==> config.mk <==
export PLATFORM = ihp-sg13g2
export DESIGN_NAME = hazard_stall_ctrl
export DESIGN_NICKNAME = d
export VERILOG_FILES = /design/src/rtl/hazard_stall_ctrl.sv
export SDC_FILE = /design/constraint.sdc
export NUM_CORES = 1
export LEC_CHECK = 0
export ABC_AREA = 1
export BUFFER_PORTS_ARGS = -buffer_cell sg13g2_buf_2
export CELL_PAD_IN_SITES_DETAIL_PLACEMENT = 0
export CELL_PAD_IN_SITES_GLOBAL_PLACEMENT = 1
export CORE_MARGIN = 22
export CORE_UTILIZATION = 42
export DETAILED_ROUTE_END_ITERATION = 8
export PLACE_DENSITY = 0.83
export SLEW_MARGIN = 10
export SYNTH_ARGS = -nofsm -noshare
export SYNTH_HDL_FRONTEND = slang
export SYNTH_SLANG_ARGS = --single-unit
export TNS_END_PERCENT = 50
==> constraint.sdc <==
create_clock -name cpu_clk_50M -period 1.94 [get_ports cpu_clk_50M]
set_clock_uncertainty 0.2 [all_clocks]
set_input_delay 0.291 -clock cpu_clk_50M [delete_from_list [all_inputs] [get_ports cpu_clk_50M]]
set_output_delay 0.291 -clock cpu_clk_50M [all_outputs]
set_load 0.005 [all_outputs]
==> src/rtl/hazard_stall_ctrl.sv <==
// Central stall/bubble/flush sequencer for the 5-stage pipe: load-use detection, HI/LO MDU
// scheduling and data-memory wait handling. Define STALL_PERF_CNT_EN for per-hazard stall counters.
module hazard_stall_ctrl #(
    parameter int MULT_CYCLES = 4,
    parameter int DIV_CYCLES  = 33,
    parameter int MEM_TIMEOUT = 255
) (
    input  logic        cpu_clk_50M,
    input  logic        rst,
    input  logic        id_rreg1,
    input  logic        id_rreg2,
    input  logic [4:0]  id_ra1,
    input  logic [4:0]  id_ra2,
    input  logic        exe_wreg,
    input  logic        exe_mreg,
    input  logic [4:0]  exe_wa,
    input  logic        id_mdu_start,
    input  logic        id_mdu_div,
    input  logic        id_hilo_rd,
    input  logic        mem_req,
    input  logic        mem_ack,
    input  logic        excp_flush,
    output logic        pc_stall,
    output logic        if_id_stall,
    output logic        id_exe_stall,
    output logic        id_exe_bubble,
    output logic        exe_mem_stall,
    output logic        mem_wb_bubble,
    output logic        flush,
    output logic        mdu_busy,
    output logic        mdu_done,
    output logic        mem_timeout
`ifdef STALL_PERF_CNT_EN
    ,
    output logic [31:0] lu_stall_cnt,
    output logic [31:0] mdu_stall_cnt,
    output logic [31:0] mem_stall_cnt
`endif
);

    localparam int MDU_MAX = (DIV_CYCLES > MULT_CYCLES) ? DIV_CYCLES : MULT_CYCLES;
    localparam int MDU_CW  = (MDU_MAX > 1) ? $clog2(MDU_MAX) : 1;
    localparam logic [MDU_CW-1:0] MULT_LOAD = MDU_CW'(MULT_CYCLES - 1);
    localparam logic [MDU_CW-1:0] DIV_LOAD  = MDU_CW'(DIV_CYCLES - 1);
    localparam logic [7:0]        WAIT_LAST = 8'(MEM_TIMEOUT - 1);

    typedef enum logic {
        MDU_RUN,
        MDU_BUSY
    } mdu_state_e;

    typedef enum logic [1:0] {
        MEM_IDLE,
        MEM_WAIT,
        MEM_ERR
    } mem_state_e;

    mdu_state_e        mdu_state_q, mdu_state_d;
    logic [MDU_CW-1:0] mdu_cnt_q, mdu_cnt_d;
    mem_state_e        mem_state_q, mem_state_d;
    logic [7:0]        wait_cnt_q, wait_cnt_d;

    logic       lu;
    logic       mdu_is_busy;
    logic       mdu_last;
    logic       mdu_haz;
    logic       mw;
    logic       mdu_issue;
    logic [7:0] wait_inc;

    // Hazard terms, before priority is applied.
    assign lu = exe_mreg && exe_wreg && (exe_wa != 5'd0)
             && ((id_rreg1 && (id_ra1 == exe_wa)) || (id_rreg2 && (id_ra2 == exe_wa)));
    assign mdu_is_busy = (mdu_state_q == MDU_BUSY);
    assign mdu_last    = (mdu_cnt_q == '0);
    assign mdu_haz     = mdu_is_busy && (id_hilo_rd || id_mdu_start);
    assign mw          = mem_req && !mem_ack && (mem_state_q != MEM_ERR);
    assign wait_inc    = wait_cnt_q + 8'd1;

    // A mult/div only leaves ID when nothing holds or flushes it; BUSY is handled by mdu_haz.
    assign mdu_issue = (mdu_state_q == MDU_RUN) && id_mdu_start && !excp_flush && !lu && !mw;

    always_comb begin
        // NOTE: every variable gets a default first so no path leaves it unassigned (no latch).
        mdu_state_d = mdu_state_q;
        mdu_cnt_d   = mdu_cnt_q;
        if (excp_flush) begin
            mdu_state_d = MDU_RUN;
            mdu_cnt_d   = '0;
        end else begin
            case (mdu_state_q)
                MDU_RUN: begin
                    if (mdu_issue) begin
                        mdu_state_d = MDU_BUSY;
                        mdu_cnt_d   = id_mdu_div ? DIV_LOAD : MULT_LOAD;
                    end
                end
                MDU_BUSY: begin
                    if (mdu_last) begin
                        mdu_state_d = MDU_RUN;
                    end else begin
                        mdu_cnt_d = mdu_cnt_q - 1'b1;
                    end
                end
                default: begin
                    mdu_state_d = MDU_RUN;
                    mdu_cnt_d   = '0;
                end
            endcase
        end
    end

    // The first stalled cycle is spent in IDLE, so WAIT gives up after MEM_TIMEOUT-1 more.
    always_comb begin
        mem_state_d = mem_state_q;
        wait_cnt_d  = wait_cnt_q;
        case (mem_state_q)
            MEM_IDLE: begin
                if (!excp_flush && mw) begin
                    mem_state_d = (MEM_TIMEOUT == 1) ? MEM_ERR : MEM_WAIT;
                    wait_cnt_d  = 8'd0;
                end
            end
            MEM_WAIT: begin
                if (excp_flush || !mw) begin
                    mem_state_d = MEM_IDLE;
                    wait_cnt_d  = 8'd0;
                end else if (wait_inc == WAIT_LAST) begin
                    mem_state_d = MEM_ERR;
                    wait_cnt_d  = wait_inc;
                end else begin
                    wait_cnt_d = wait_inc;
                end
            end
            MEM_ERR: begin
                mem_state_d = MEM_ERR;
            end
            default: begin
                mem_state_d = MEM_IDLE;
                wait_cnt_d  = 8'd0;
            end
        endcase
    end

    always_ff @(posedge cpu_clk_50M) begin
        // NOTE: non-blocking so every flop samples the pre-edge values of the others.
        if (rst) begin
            mdu_state_q <= MDU_RUN;
            mdu_cnt_q   <= '0;
            mem_state_q <= MEM_IDLE;
            wait_cnt_q  <= 8'd0;
        end else begin
            mdu_state_q <= mdu_state_d;
            mdu_cnt_q   <= mdu_cnt_d;
            mem_state_q <= mem_state_d;
            wait_cnt_q  <= wait_cnt_d;
        end
    end

    // Priority: flush > memory wait > (MDU hazard | load-use); everything is quiet under reset.
    always_comb begin
        pc_stall      = 1'b0;
        if_id_stall   = 1'b0;
        id_exe_stall  = 1'b0;
        id_exe_bubble = 1'b0;
        exe_mem_stall = 1'b0;
        mem_wb_bubble = 1'b0;
        flush         = 1'b0;
        mdu_busy      = 1'b0;
        mdu_done      = 1'b0;
        mem_timeout   = 1'b0;
        if (!rst) begin
            flush       = excp_flush;
            mdu_busy    = mdu_is_busy;
            mdu_done    = mdu_is_busy && mdu_last && !excp_flush;
            mem_timeout = (mem_state_q == MEM_ERR);
            if (!excp_flush) begin
                if (mw) begin
                    pc_stall      = 1'b1;
                    if_id_stall   = 1'b1;
                    id_exe_stall  = 1'b1;
                    exe_mem_stall = 1'b1;
                    mem_wb_bubble = 1'b1;
                end else if (lu || mdu_haz) begin
                    pc_stall      = 1'b1;
                    if_id_stall   = 1'b1;
                    id_exe_bubble = 1'b1;
                end
            end
        end
    end

`ifdef STALL_PERF_CNT_EN
    logic [31:0] lu_cnt_q, lu_cnt_d;
    logic [31:0] mdu_cnt_perf_q, mdu_cnt_perf_d;
    logic [31:0] mem_cnt_q, mem_cnt_d;
    logic        lu_ev, mdu_ev, mem_ev;

    // Lu and MDU hazards can stall the same cycle; each is credited.
    assign lu_ev  = !excp_flush && !mw && lu;
    assign mdu_ev = !excp_flush && !mw && mdu_haz;
    assign mem_ev = !excp_flush && mw;

    always_comb begin
        lu_cnt_d       = lu_cnt_q + 32'(lu_ev);
        mdu_cnt_perf_d = mdu_cnt_perf_q + 32'(mdu_ev);
        mem_cnt_d      = mem_cnt_q + 32'(mem_ev);
    end

    always_ff @(posedge cpu_clk_50M) begin
        if (rst) begin
            lu_cnt_q       <= 32'd0;
            mdu_cnt_perf_q <= 32'd0;
            mem_cnt_q      <= 32'd0;
        end else begin
            lu_cnt_q       <= lu_cnt_d;
            mdu_cnt_perf_q <= mdu_cnt_perf_d;
            mem_cnt_q      <= mem_cnt_d;
        end
    end

    assign lu_stall_cnt  = rst ? 32'd0 : lu_cnt_q;
    assign mdu_stall_cnt = rst ? 32'd0 : mdu_cnt_perf_q;
    assign mem_stall_cnt = rst ? 32'd0 : mem_cnt_q;
`endif

endmodule

==> results of run 1 <==
worst max-delay path, cell delays in order, from the launching register on:
cell and delay (ns):
dfrbpq_1 0.22, nor3_2 0.16, nand3_1 0.17, o21ai_1 0.31, buf_1 0.19, nand3_1 0.10
nand2_1 0.06, nor2b_2 0.04
per-layer routing:
layer	track usage	wire length, um
Metal2	0.135	2700
Metal4	0	56
Metal5	0	0
Metal3	0.0695	1810
logic make-up (layout without fill, tap and decap cells):
kind of cell | Yosys count | count (layout) | synth area share
compound gates | 23 | 23 | 0.0971
simple gates | 101 | 101 | 0.388
flops | 17 | 17 | 0.371
xor+xnor | 7 | 7 | 0.0453
buf+inv | 36 | 78 | 0.0947
other cells | 1 | 17 | 0.00324
cells in the final DEF (no fill, tap or decap):
cell type	count
a21o_1	1
tiehi	17
nor3_2	2
dfrbpq_1	17
nor2b_1	1
nand3_1	12
nand2b_1	6
o21ai_1	9
a21oi_1	12
xnor2_1	3
buf_1	3
inv_1	34
nor4_2	1
buf_2	36
buf_4	5
nor2_1	20
and2_1	2
xor2_1	4
nand2_2	2
nor2b_2	6
nand2_1	39
nor3_1	6
nand3b_1	1
a221oi_1	1
nor4_1	3
stage by stage:
stage	instance area (um2)	hold WS, ns
after global placement	2660	0.0812
after CTS	2750	0.0721
after detailed placement	2660	0.0852
final	2750	0.0711
after global routing	2750	0.0724
after floorplan	2360	0.0621
area by class of cell:
type | count | area (um2)
tie | 17 | 123
timing repair buffer | 39 | 348
sequential | 17 | 833
inverter | 31 | 169
clock inverter | 3 | 16.3
clock buffer | 5 | 72.6
multi-input combinational | 131 | 1190
fill | 333 | 2490
worst max-delay path by stage:
stage,from,to,slack (ns),cells after the start
after floorplan,exe_wa[1],pc_stall,0.57,10
after global placement,exe_wa[3],id_exe_bubble,0.42,11
after detailed placement,exe_wa[3],id_exe_bubble,0.41,11
final,mdu_cnt_q[1],mdu_cnt_q[4],0.39,7
after CTS,exe_wa[3],id_exe_bubble,0.41,11
after global routing,mdu_cnt_q[1],mdu_cnt_q[5],0.30,7
power groups by stage:
stage | clock (mW) | combinational (mW) | sequential [mW]
after floorplan | 0 | 0.0539 | 0.487
final | 0.184 | 0.0908 | 0.482
after CTS | 0.189 | 0.0898 | 0.482
after global routing | 0.203 | 0.102 | 0.482
after detailed placement | 0 | 0.0894 | 0.488
after global placement | 0 | 0.0875 | 0.488
registers in the layout, indices dropped and copies added, names as in the netlist:
name,cells
wait_cnt_q,8
mdu_cnt_q,6
mem_state_q,2
mdu_is_busy,1
==> metrics.cfg, run 1 <==
[outcome]
outcome=finished clean

[logic_synthesis]
synth_seq_cells=17
post-synth-top-count-cell=nand2_1
syn_area_um2=2240
ys.warnings.count=1
syn_inst=185
synth_common_cells=39 x nand2_1, 31 x inv_1, 20 x nor2_1, 17 x dfrbpq_1
synthFlopType=dfrbpq_1
synth.area.top_cells=dfrbpq_1 37%, nand2_1 13%, inv_1 7.5%
synth_area_per_cell_um2=12.1
yosys.area.top_type=dfrbpq_1
synth_seq_area_share=0.371
synth.distinct_cells=24
yosysTopAreaCellShare=0.371

[power]
clkPwrFrac=0.243
netSwitchingPower_uw=137
intPower_uw=620
pwr-share-comb=0.120
power_density_nw_per_um2=275
ir_worst_vdd_v=0.00201
seq_power_share=0.637
leakagePower_nw=161
total_power_uw=757
swShare=0.181

[worst_setup_path]
arrival_ns=1.42
cp_data_required_time_ns=1.81
ff2ff_setup_slack_ns=0.39
r2r-start=mdu_cnt_q[1]
start_kind=flop
crit_fanout=6
crit_path_end_kind=flop
reg2reg_to=mdu_cnt_q[4]
worst-setup-path-type=reg -> reg
reg2reg_depth=7

[job]
maxCapViolations=0

[sta]
drv_fanout=0
layout_worst_path_cycle_share=0.800
drv_slew=0
tns_ns=0
finalSetupViolCount=0
max_freq_mhz=644
fin_crit_ns=1.55
slew_headroom=0.875
finalWorstSetupSlack_ns=0.387
hold_violations=0
tightestPinTransition_ns=0.314
rsz0062_at_grt=no

[clocking]
cts_root_buffer=buf_4
cts.sinks=17
cts.htree.levels=2
postCtsHoldBufs=0
cts_resized=0
clk_path_buf_depth=2
insertion_delay_ns=0.18
cts_tree=done
clk_transition_reported_paths_ns=0.04
numCtsBuffers=5
cts_setup_buffers=0

[drt]
ant_nets=0
dr.pass1.iters=4
vias=1250
wire_per_inst_um=18.8
drt_iter0_drc=53
postRouteWirelength_um=4570
post-route-drc-count=0
viasPerCell=5.14

[layout]
n_antenna_cell=0
syn_to_final_growth_pct=22.7
drive_above_1_share=0.214
nets=269
fin_util=0.525
instances_no_fill=243

[hold_path]
hold_path_class=in -> reg
hold_end=wait_cnt_q[6]
hold_path.startpoint=rst
holdPathStages=2

[floorplanning]
initial_utilization=0.428
coreArea_um2=5240
taps=0
die_h_um=117
ioPinCount=37
fp.dieW_um=117
dieArea_um2=13700
std_cell_rows=19

[placed_design]
hpwl_um=3890
pre_cts_slack_ns=0.412
port_buffers=36
gp_congestion=0.538
placed_cells=235

[global_route]
grt_pass1_vias=1242
antenna_found_initial=0
grt-ovfl-total=0
grt_usage=0.0490
grt_max_degree=9
grt_pass1_wl_um=7430

Note: power is estimated with default switching activity, not from simulation.
==> run 2, diff against run 1 <==
ABC_AREA = 0   (was 1)
CORE_UTILIZATION = 40   (was 42)
PLACE_DENSITY = 0.78   (was 0.83)
clock period = 1.5 ns   (was 1.94 ns; I/O delays follow)
==> run 2 against run 1 <==
Compared with the run above:
- worst hold slack better by 0.050 ns
- clock power rose by 33%
- core utilization decreased by 0.62 points
- highest routed layer unchanged
- area after synthesis fell by 3.4%
- die area rose by 0.90%
- via count shrank 6.2%
- final area shrank 0.53%
- routed wire length up 5.4%
- largest cell class unchanged
==> metrics.cfg, run 2 <==
[sta]
slew_headroom=0.886  ; +0.0115
fin_crit_ns=1.43
drv_slew=0  ; unchanged
tightestPinTransition_ns=0.285  ; -0.0288 ns
finalSetupViolCount=0  ; unchanged
layout_worst_path_cycle_share=0.956
drv_fanout=0  ; unchanged
holdWs_ns=0.121  ; +0.0498 ns
hold_violations=0  ; unchanged
tns_ns=0  ; unchanged
max_freq_mhz=697

[floorplanning]
fp.dieW_um=118  ; +0.45%
coreArea_um2=5270  ; +0.66%
ioPinCount=37  ; unchanged
taps=0  ; unchanged
std_cell_rows=19  ; unchanged
dieArea_um2=13800  ; +0.90%
die_h_um=118  ; +0.45%
initial_utilization=0.411  ; -0.0172

[global_route]
grt-ovfl-total=0  ; unchanged
antenna_found_initial=0  ; unchanged
grt_pass1_vias=1219  ; -1.9%
grt_pass1_wl_um=7440  ; about the same
grt_max_degree=9  ; unchanged
grt_usage=0.0492  ; +0.000228

[layout]
reg_top3=wait_cnt_q (8), mdu_cnt_q (6), mem_state_q (2)
top_register=wait_cnt_q
final_cell_mix=36 x buf_2, 22 x nor2_1, 17 x dfrbpq_1, 17 x tiehi, 13 x o21ai_1
drive_above_1_share=0.237  ; +0.0232
n_antenna_cell=0  ; unchanged
syn_to_final_growth_pct=26.4
largest_register_ff_count=8  ; unchanged
postLayoutCellArea_um2=2740  ; -0.53%
final_common_cell=buf_2
fin_util=0.519  ; -0.00618
nets=241  ; -10%

[logic_synthesis]
synthFlopType=dfrbpq_1
syn_area_um2=2170  ; -3.4%
synth_common_cells=23 x nor2_1, 17 x dfrbpq_1, 13 x o21ai_1, 10 x nor2b_1
synth_seq_area_share=0.384  ; +0.0131
synth_area_per_cell_um2=14.2  ; +17%
ys.warnings.count=1  ; unchanged
syn_inst=153  ; -17%
synth.distinct_cells=28  ; +17%
synth.area.top_cells=dfrbpq_1 38%, nor2_1 7.7%, xor2_1 6.0%
yosys.area.top_type=dfrbpq_1
post-synth-top-count-cell=nor2_1
yosysTopAreaCellShare=0.384  ; +0.0131
synth_seq_cells=17  ; unchanged

[power]
clkPwrFrac=0.254  ; +0.011
pwr-share-comb=0.102  ; -0.018
swShare=0.176  ; -0.00443
leakagePower_nw=166  ; +3.0%
netSwitchingPower_uw=169  ; +24%
power_density_nw_per_um2=351  ; +27%
seq_power_share=0.644  ; +0.007
total_power_uw=960  ; +27%
intPower_uw=791  ; +27%
ir_worst_vdd_v=0.00547  ; +170%

[worst_setup_path]
start_kind=primary input
crit_top_cell=buf_2
crit_cells=8  ; +1
cp_data_required_time_ns=1.07  ; -0.74 ns
r2r-start=mdu_cnt_q[3]
cp-endpoint=id_exe_bubble
reg2reg_to=mdu_cnt_q[1]
critPathTopFamily=simple AND/OR/NAND/NOR gates
crit_start=exe_wa[1]
crit_path_cell_trace=buf_2, xor2_1, nor4_2, a22oi_1, nor2_2, nor2b_1, nor3_1, buf_2
worst-setup-path-type=in -> out
crit_path_end_kind=primary output
reg2reg_depth=7  ; unchanged
cpMaxStageDelayCell=nor4_2
crit_fanout=3  ; -3
ff2ff_setup_slack_ns=0.12  ; -0.27 ns
arrival_ns=1.01  ; -0.41 ns
path_buf_inv=2  ; +1
max_stage_delay_ns=0.15  ; -0.16 ns

[drt]
viasPerCell=5.46  ; +6.1%
vias=1173  ; -6.2%
drt_iter0_drc=72  ; +36%
postRouteWirelength_um=4810  ; +5.4%
dr.pass1.iters=4  ; unchanged
wire_per_inst_um=22.4  ; +19%
ant_nets=0  ; unchanged
post-route-drc-count=0  ; unchanged

[clocking]
cts.htree.levels=2  ; unchanged
insertion_delay_ns=0.19  ; about the same
cts.sinks=17  ; unchanged
clk_path_buf_depth=2  ; unchanged
cts_root_buffer=buf_4
cts_tree=done
numCtsBuffers=5  ; unchanged
clk_transition_reported_paths_ns=0.04  ; about the same

[outcome]
outcome=finished clean

[hold_path]
hold_path.startpoint=id_mdu_div
hold_path_class=in -> reg

[placed_design]
gp_congestion=0.561  ; +4.3%
placed_cell_area_um2=2620  ; -1.8%
hpwl_um=3970  ; +2.1%
port_buffers=36  ; unchanged

[job]
maxCapViolations=0  ; unchanged

==> run 2: cell count changes after synthesis, sizes merged, moves of 4 or more <==
cell	before	now
nand2	41	6
xnor2	3	8
o21ai	9	13
a21oi	12	4
xor2	4	9
a22oi	0	8
inv	31	5
==> run 2: power by group through the flow <==
stage	clock network [mW]	registers [mW]	logic [mW]
floorplan	0	0.626	0.0499
global placement	0	0.625	0.0928
detailed placement	0	0.626	0.0952
CTS	0.251	0.618	0.0955
global route	0.271	0.618	0.108
finish	0.244	0.618	0.0982
==> run 2: what timing repair did <==
action	CTS	global route
setup buffers	0	1
endpoints found under the setup margin	0	5
hold buffers	0	0
resized for setup	0	4
hold endpoints to repair	0	0
==> run 2: layout make-up <==
cell class	count	area [um2]
sequential	17	833
inverter	5	27.2
clock inverter	3	16.3
timing repair buffer	46	399
clock buffer	5	72.6
multi-input combinational	122	1270
tie	17	123
fill	332	2540
==> run 2: kinds of logic after synthesis <==
| kind of cell | count (synthesis) | share of synthesized area |
|---|---|---|
| buffers and inverters | 13 | 0.0394 |
| and+or+nand+nor | 78 | 0.333 |
| other | 1 | 0.00335 |
| DFF | 17 | 0.384 |
| AOI/OAI and AO/OA | 27 | 0.126 |
| xor gates and xnor gates | 17 | 0.114 |
==> run 2: worst reg2reg max path: stages (launching register included) <==
cell and delay [ns]:
dfrbpq_1 0.21, nor4_2 0.16, a21o_2 0.17, nand2b_2 0.05
o21ai_1 0.17, buf_1 0.15, o21ai_1 0.08, a21oi_1 0.07
==> run 2: metal layers <==
layer | GRT usage | wire length [um]
Metal5 | 0 | 0
Metal4 | 0 | 46
Metal3 | 0.0850 | 2310
Metal2 | 0.115 | 2450
==> run 2: how the worst min path moves through the flow <==
| stage | to | cells after the start |
|---|---|---|
| finish | mdu_cnt_q[1] | 4 |
| global placement | mdu_cnt_q[4] | 2 |
| global route | wait_cnt_q[2] | 3 |
| CTS | wait_cnt_q[1] | 4 |
| floorplan | mdu_cnt_q[4] | 2 |
| detailed placement | mdu_cnt_q[4] | 2 |
==> run 2: metrics by stage <==
stage	worst slack, ns	instances
floorplan	0.192	169
global placement	0.0360	206
detailed placement	-0.0211	206
CTS	0.0131	214
global route	-0.00435	215
finish	0.0660	215
==> run 3, diff against run 2 <==
CORE_UTILIZATION = 43   (was 40)
PLACE_DENSITY = 0.83   (was 0.78)
clock period = 1.8 ns   (was 1.5 ns; I/O delays follow)
==> run 3 against run 2 <==
Compared with the run above:
- sequential cell count did not move
- non-clock buffer count is 6 lower
- final area decreased by 2.5%
- combinational power decreased by 22%
- sequential power down 17%
- routed wire length down 5.8%
- power decreased by 18%
- highest routed layer unchanged
- worst hold slack lost 0.0067 ns
- global-route usage is 0.20 points higher
- worst setup slack gained 0.11 ns
==> metrics.cfg, run 3 (same netlist as run 2, synthesis figures left out) <==
[sta]
slew_headroom=0.872  ; -0.0142
finalSetupViolCount=0  ; unchanged
fin_crit_ns=1.62
max_freq_mhz=617
tightestPinTransition_ns=0.321  ; +0.0357 ns
drv_slew=0  ; unchanged
drv_fanout=0  ; unchanged
finalWorstSetupSlack_ns=0.178  ; +0.112 ns
layout_worst_path_cycle_share=0.901
hold_violations=0  ; unchanged
tns_ns=0  ; unchanged
rsz0062_at_grt=no

[worst_setup_path]
arrival_ns=1.15  ; +0.14 ns
crit_path_cell_trace=buf_2, xor2_1, nor4_1, a22oi_1, nor2_1, nor2b_1, nor3_1, buf_2
start_kind=primary input
crit_fanout=3  ; unchanged
critPathTopFamily=simple AND/OR/NAND/NOR gates
cp_data_required_time_ns=1.33  ; +0.26 ns
cpMaxStageDelayCell=nor4_1
crit_top_cell=buf_2
max_stage_delay_ns=0.18  ; +0.03 ns
crit_path_end_kind=primary output
worst-setup-path-type=in -> out
path_buf_inv=2  ; unchanged

[drt]
ant_nets=0  ; unchanged
vias=1125  ; -4.1%
drt_iter0_drc=54  ; -25%
dr.pass1.iters=4  ; unchanged
wire_per_inst_um=21.7  ; -3.1%
viasPerCell=5.38  ; -1.3%
metal3_length_um=1870  ; -19%
post-route-drc-count=0  ; unchanged
postRouteWirelength_um=4530  ; -5.8%
metal4_length_um=22  ; -52%
wl_metal2_um=2640  ; +7.6%

[job]
maxCapViolations=0  ; unchanged

[power]
netSwitchingPower_uw=135  ; -20%
leakagePower_nw=143  ; -14%
clkPwrFrac=0.251  ; -0.003
pwr-share-comb=0.097  ; -0.005
seq_power_share=0.652  ; +0.008
swShare=0.170  ; -0.00639
power_density_nw_per_um2=297  ; -15%
intPower_uw=657  ; -17%
ir_worst_vdd_v=0.00360  ; -34%
total_power_uw=792  ; -18%

[outcome]
outcome=finished clean

[floorplanning]
coreArea_um2=4800  ; -9.0%
dieArea_um2=13200  ; -4.4%
ioPinCount=37  ; unchanged
std_cell_rows=18  ; -1
die_h_um=115  ; -2.2%
initial_utilization=0.451  ; +0.0405
taps=0  ; unchanged
fp.dieW_um=115  ; -2.2%

[placed_design]
pre_cts_slack_ns=0.177  ; +0.198 ns
hpwl_um=3790  ; -4.6%
placed_cell_area_um2=2580  ; -1.4%
port_buffers=36  ; unchanged
gp_congestion=0.574  ; +2.2%

[hold_path]
hold_path_class=reg -> reg

[global_route]
grt_max_degree=9  ; unchanged
grt-ovfl-total=0  ; unchanged
grt_pass1_vias=1152  ; -5.5%
antenna_found_initial=0  ; unchanged
grt_usage=0.0512  ; +0.00203
grt_pass1_wl_um=7160  ; -3.8%

[layout]
syn_to_final_growth_pct=23.2
fin_util=0.556  ; +0.0368
largest_register_ff_count=8  ; unchanged
drive_above_1_share=0.225  ; -0.0123
postLayoutCellArea_um2=2670  ; -2.5%
reg_top3=wait_cnt_q (8), mdu_cnt_q (6), mem_state_q (2)
n_antenna_cell=0  ; unchanged
top_register=wait_cnt_q
final_common_cell=buf_2
final_cell_mix=36 x buf_2, 23 x nor2_1, 17 x dfrbpq_1, 17 x tiehi, 13 x o21ai_1
nets=235  ; -2.5%

[clocking]
cts_resized=0  ; unchanged
cts_root_buffer=buf_4
cts_setup_buffers=0  ; unchanged
numCtsBuffers=5  ; unchanged
cts_tree=done
cts.htree.levels=2  ; unchanged
cts.sinks=17  ; unchanged
clk_transition_reported_paths_ns=0.04  ; about the same
clk_path_buf_depth=2  ; unchanged
postCtsHoldBufs=0  ; unchanged
insertion_delay_ns=0.18  ; about the same

==> run 3: cell count changes in the layout (fill, tap and decap cells not counted) <==
cell and change:
buf_1 -6, nor2_1 +1, nor2_2 -1, nor2b_1 +1
nor2b_2 -1, nor3_1 +1, nor3_2 -1, nor4_1 +1
nor4_2 -1
==> run 3: metrics by stage <==
stage	hold slack (ns)	std cells
6_report	0.114	209
5_1_grt	0.137	209
4_1_cts	0.117	209
3_5_place_dp	0.106	201
3_3_place_gp	0.104	201
2_1_floorplan	0.0851	169
==> run 3: final timing paths <==
path | from | end | slack (ns) | depth (start not counted)
max | exe_wa[0] | id_exe_bubble | 0.18 | 8
min | mdu_cnt_q[4] | mdu_cnt_q[4] | 0.11 | 2
max reg2reg | mdu_cnt_q[0] | mdu_cnt_q[0] | 0.31 | 6
min reg2reg | mdu_cnt_q[4] | mdu_cnt_q[4] | 0.11 | 2
==> run 3: final cells by class <==
class | instances | area, um2
clock buffers | 5 | 72.6
clock inverters | 3 | 16.3
fillers | 282 | 2130
inverters | 5 | 27.2
multi-input cells | 122 | 1240
flip-flops and latches | 17 | 833
tie cells | 17 | 123
repair buffers | 40 | 356
==> run 3: layer usage <==
layer | share of wire | global-route usage | up-vias
Metal5 | 0 | 0 | -
Metal1 | - | - | 625
Metal4 | 0.0049 | 0 | 0
Metal2 | 0.58 | 0.138 | 494
Metal3 | 0.41 | 0.0752 | 6
==> run 3: tightest hold or removal path, stage by stage (launching register included) <==
cell      delay, ns
dfrbpq_1       0.19
nand3_1        0.04
o21ai_1        0.05
==> run 3: power groups by stage <==
stage	clock [mW]	combinational (mW)	sequential, mW
after floorplan	0	0.0416	0.521
after global placement	0	0.0740	0.522
after detailed placement	0	0.0760	0.522
after CTS	0.204	0.0763	0.516
after global routing	0.218	0.0854	0.516
final	0.199	0.0768	0.516
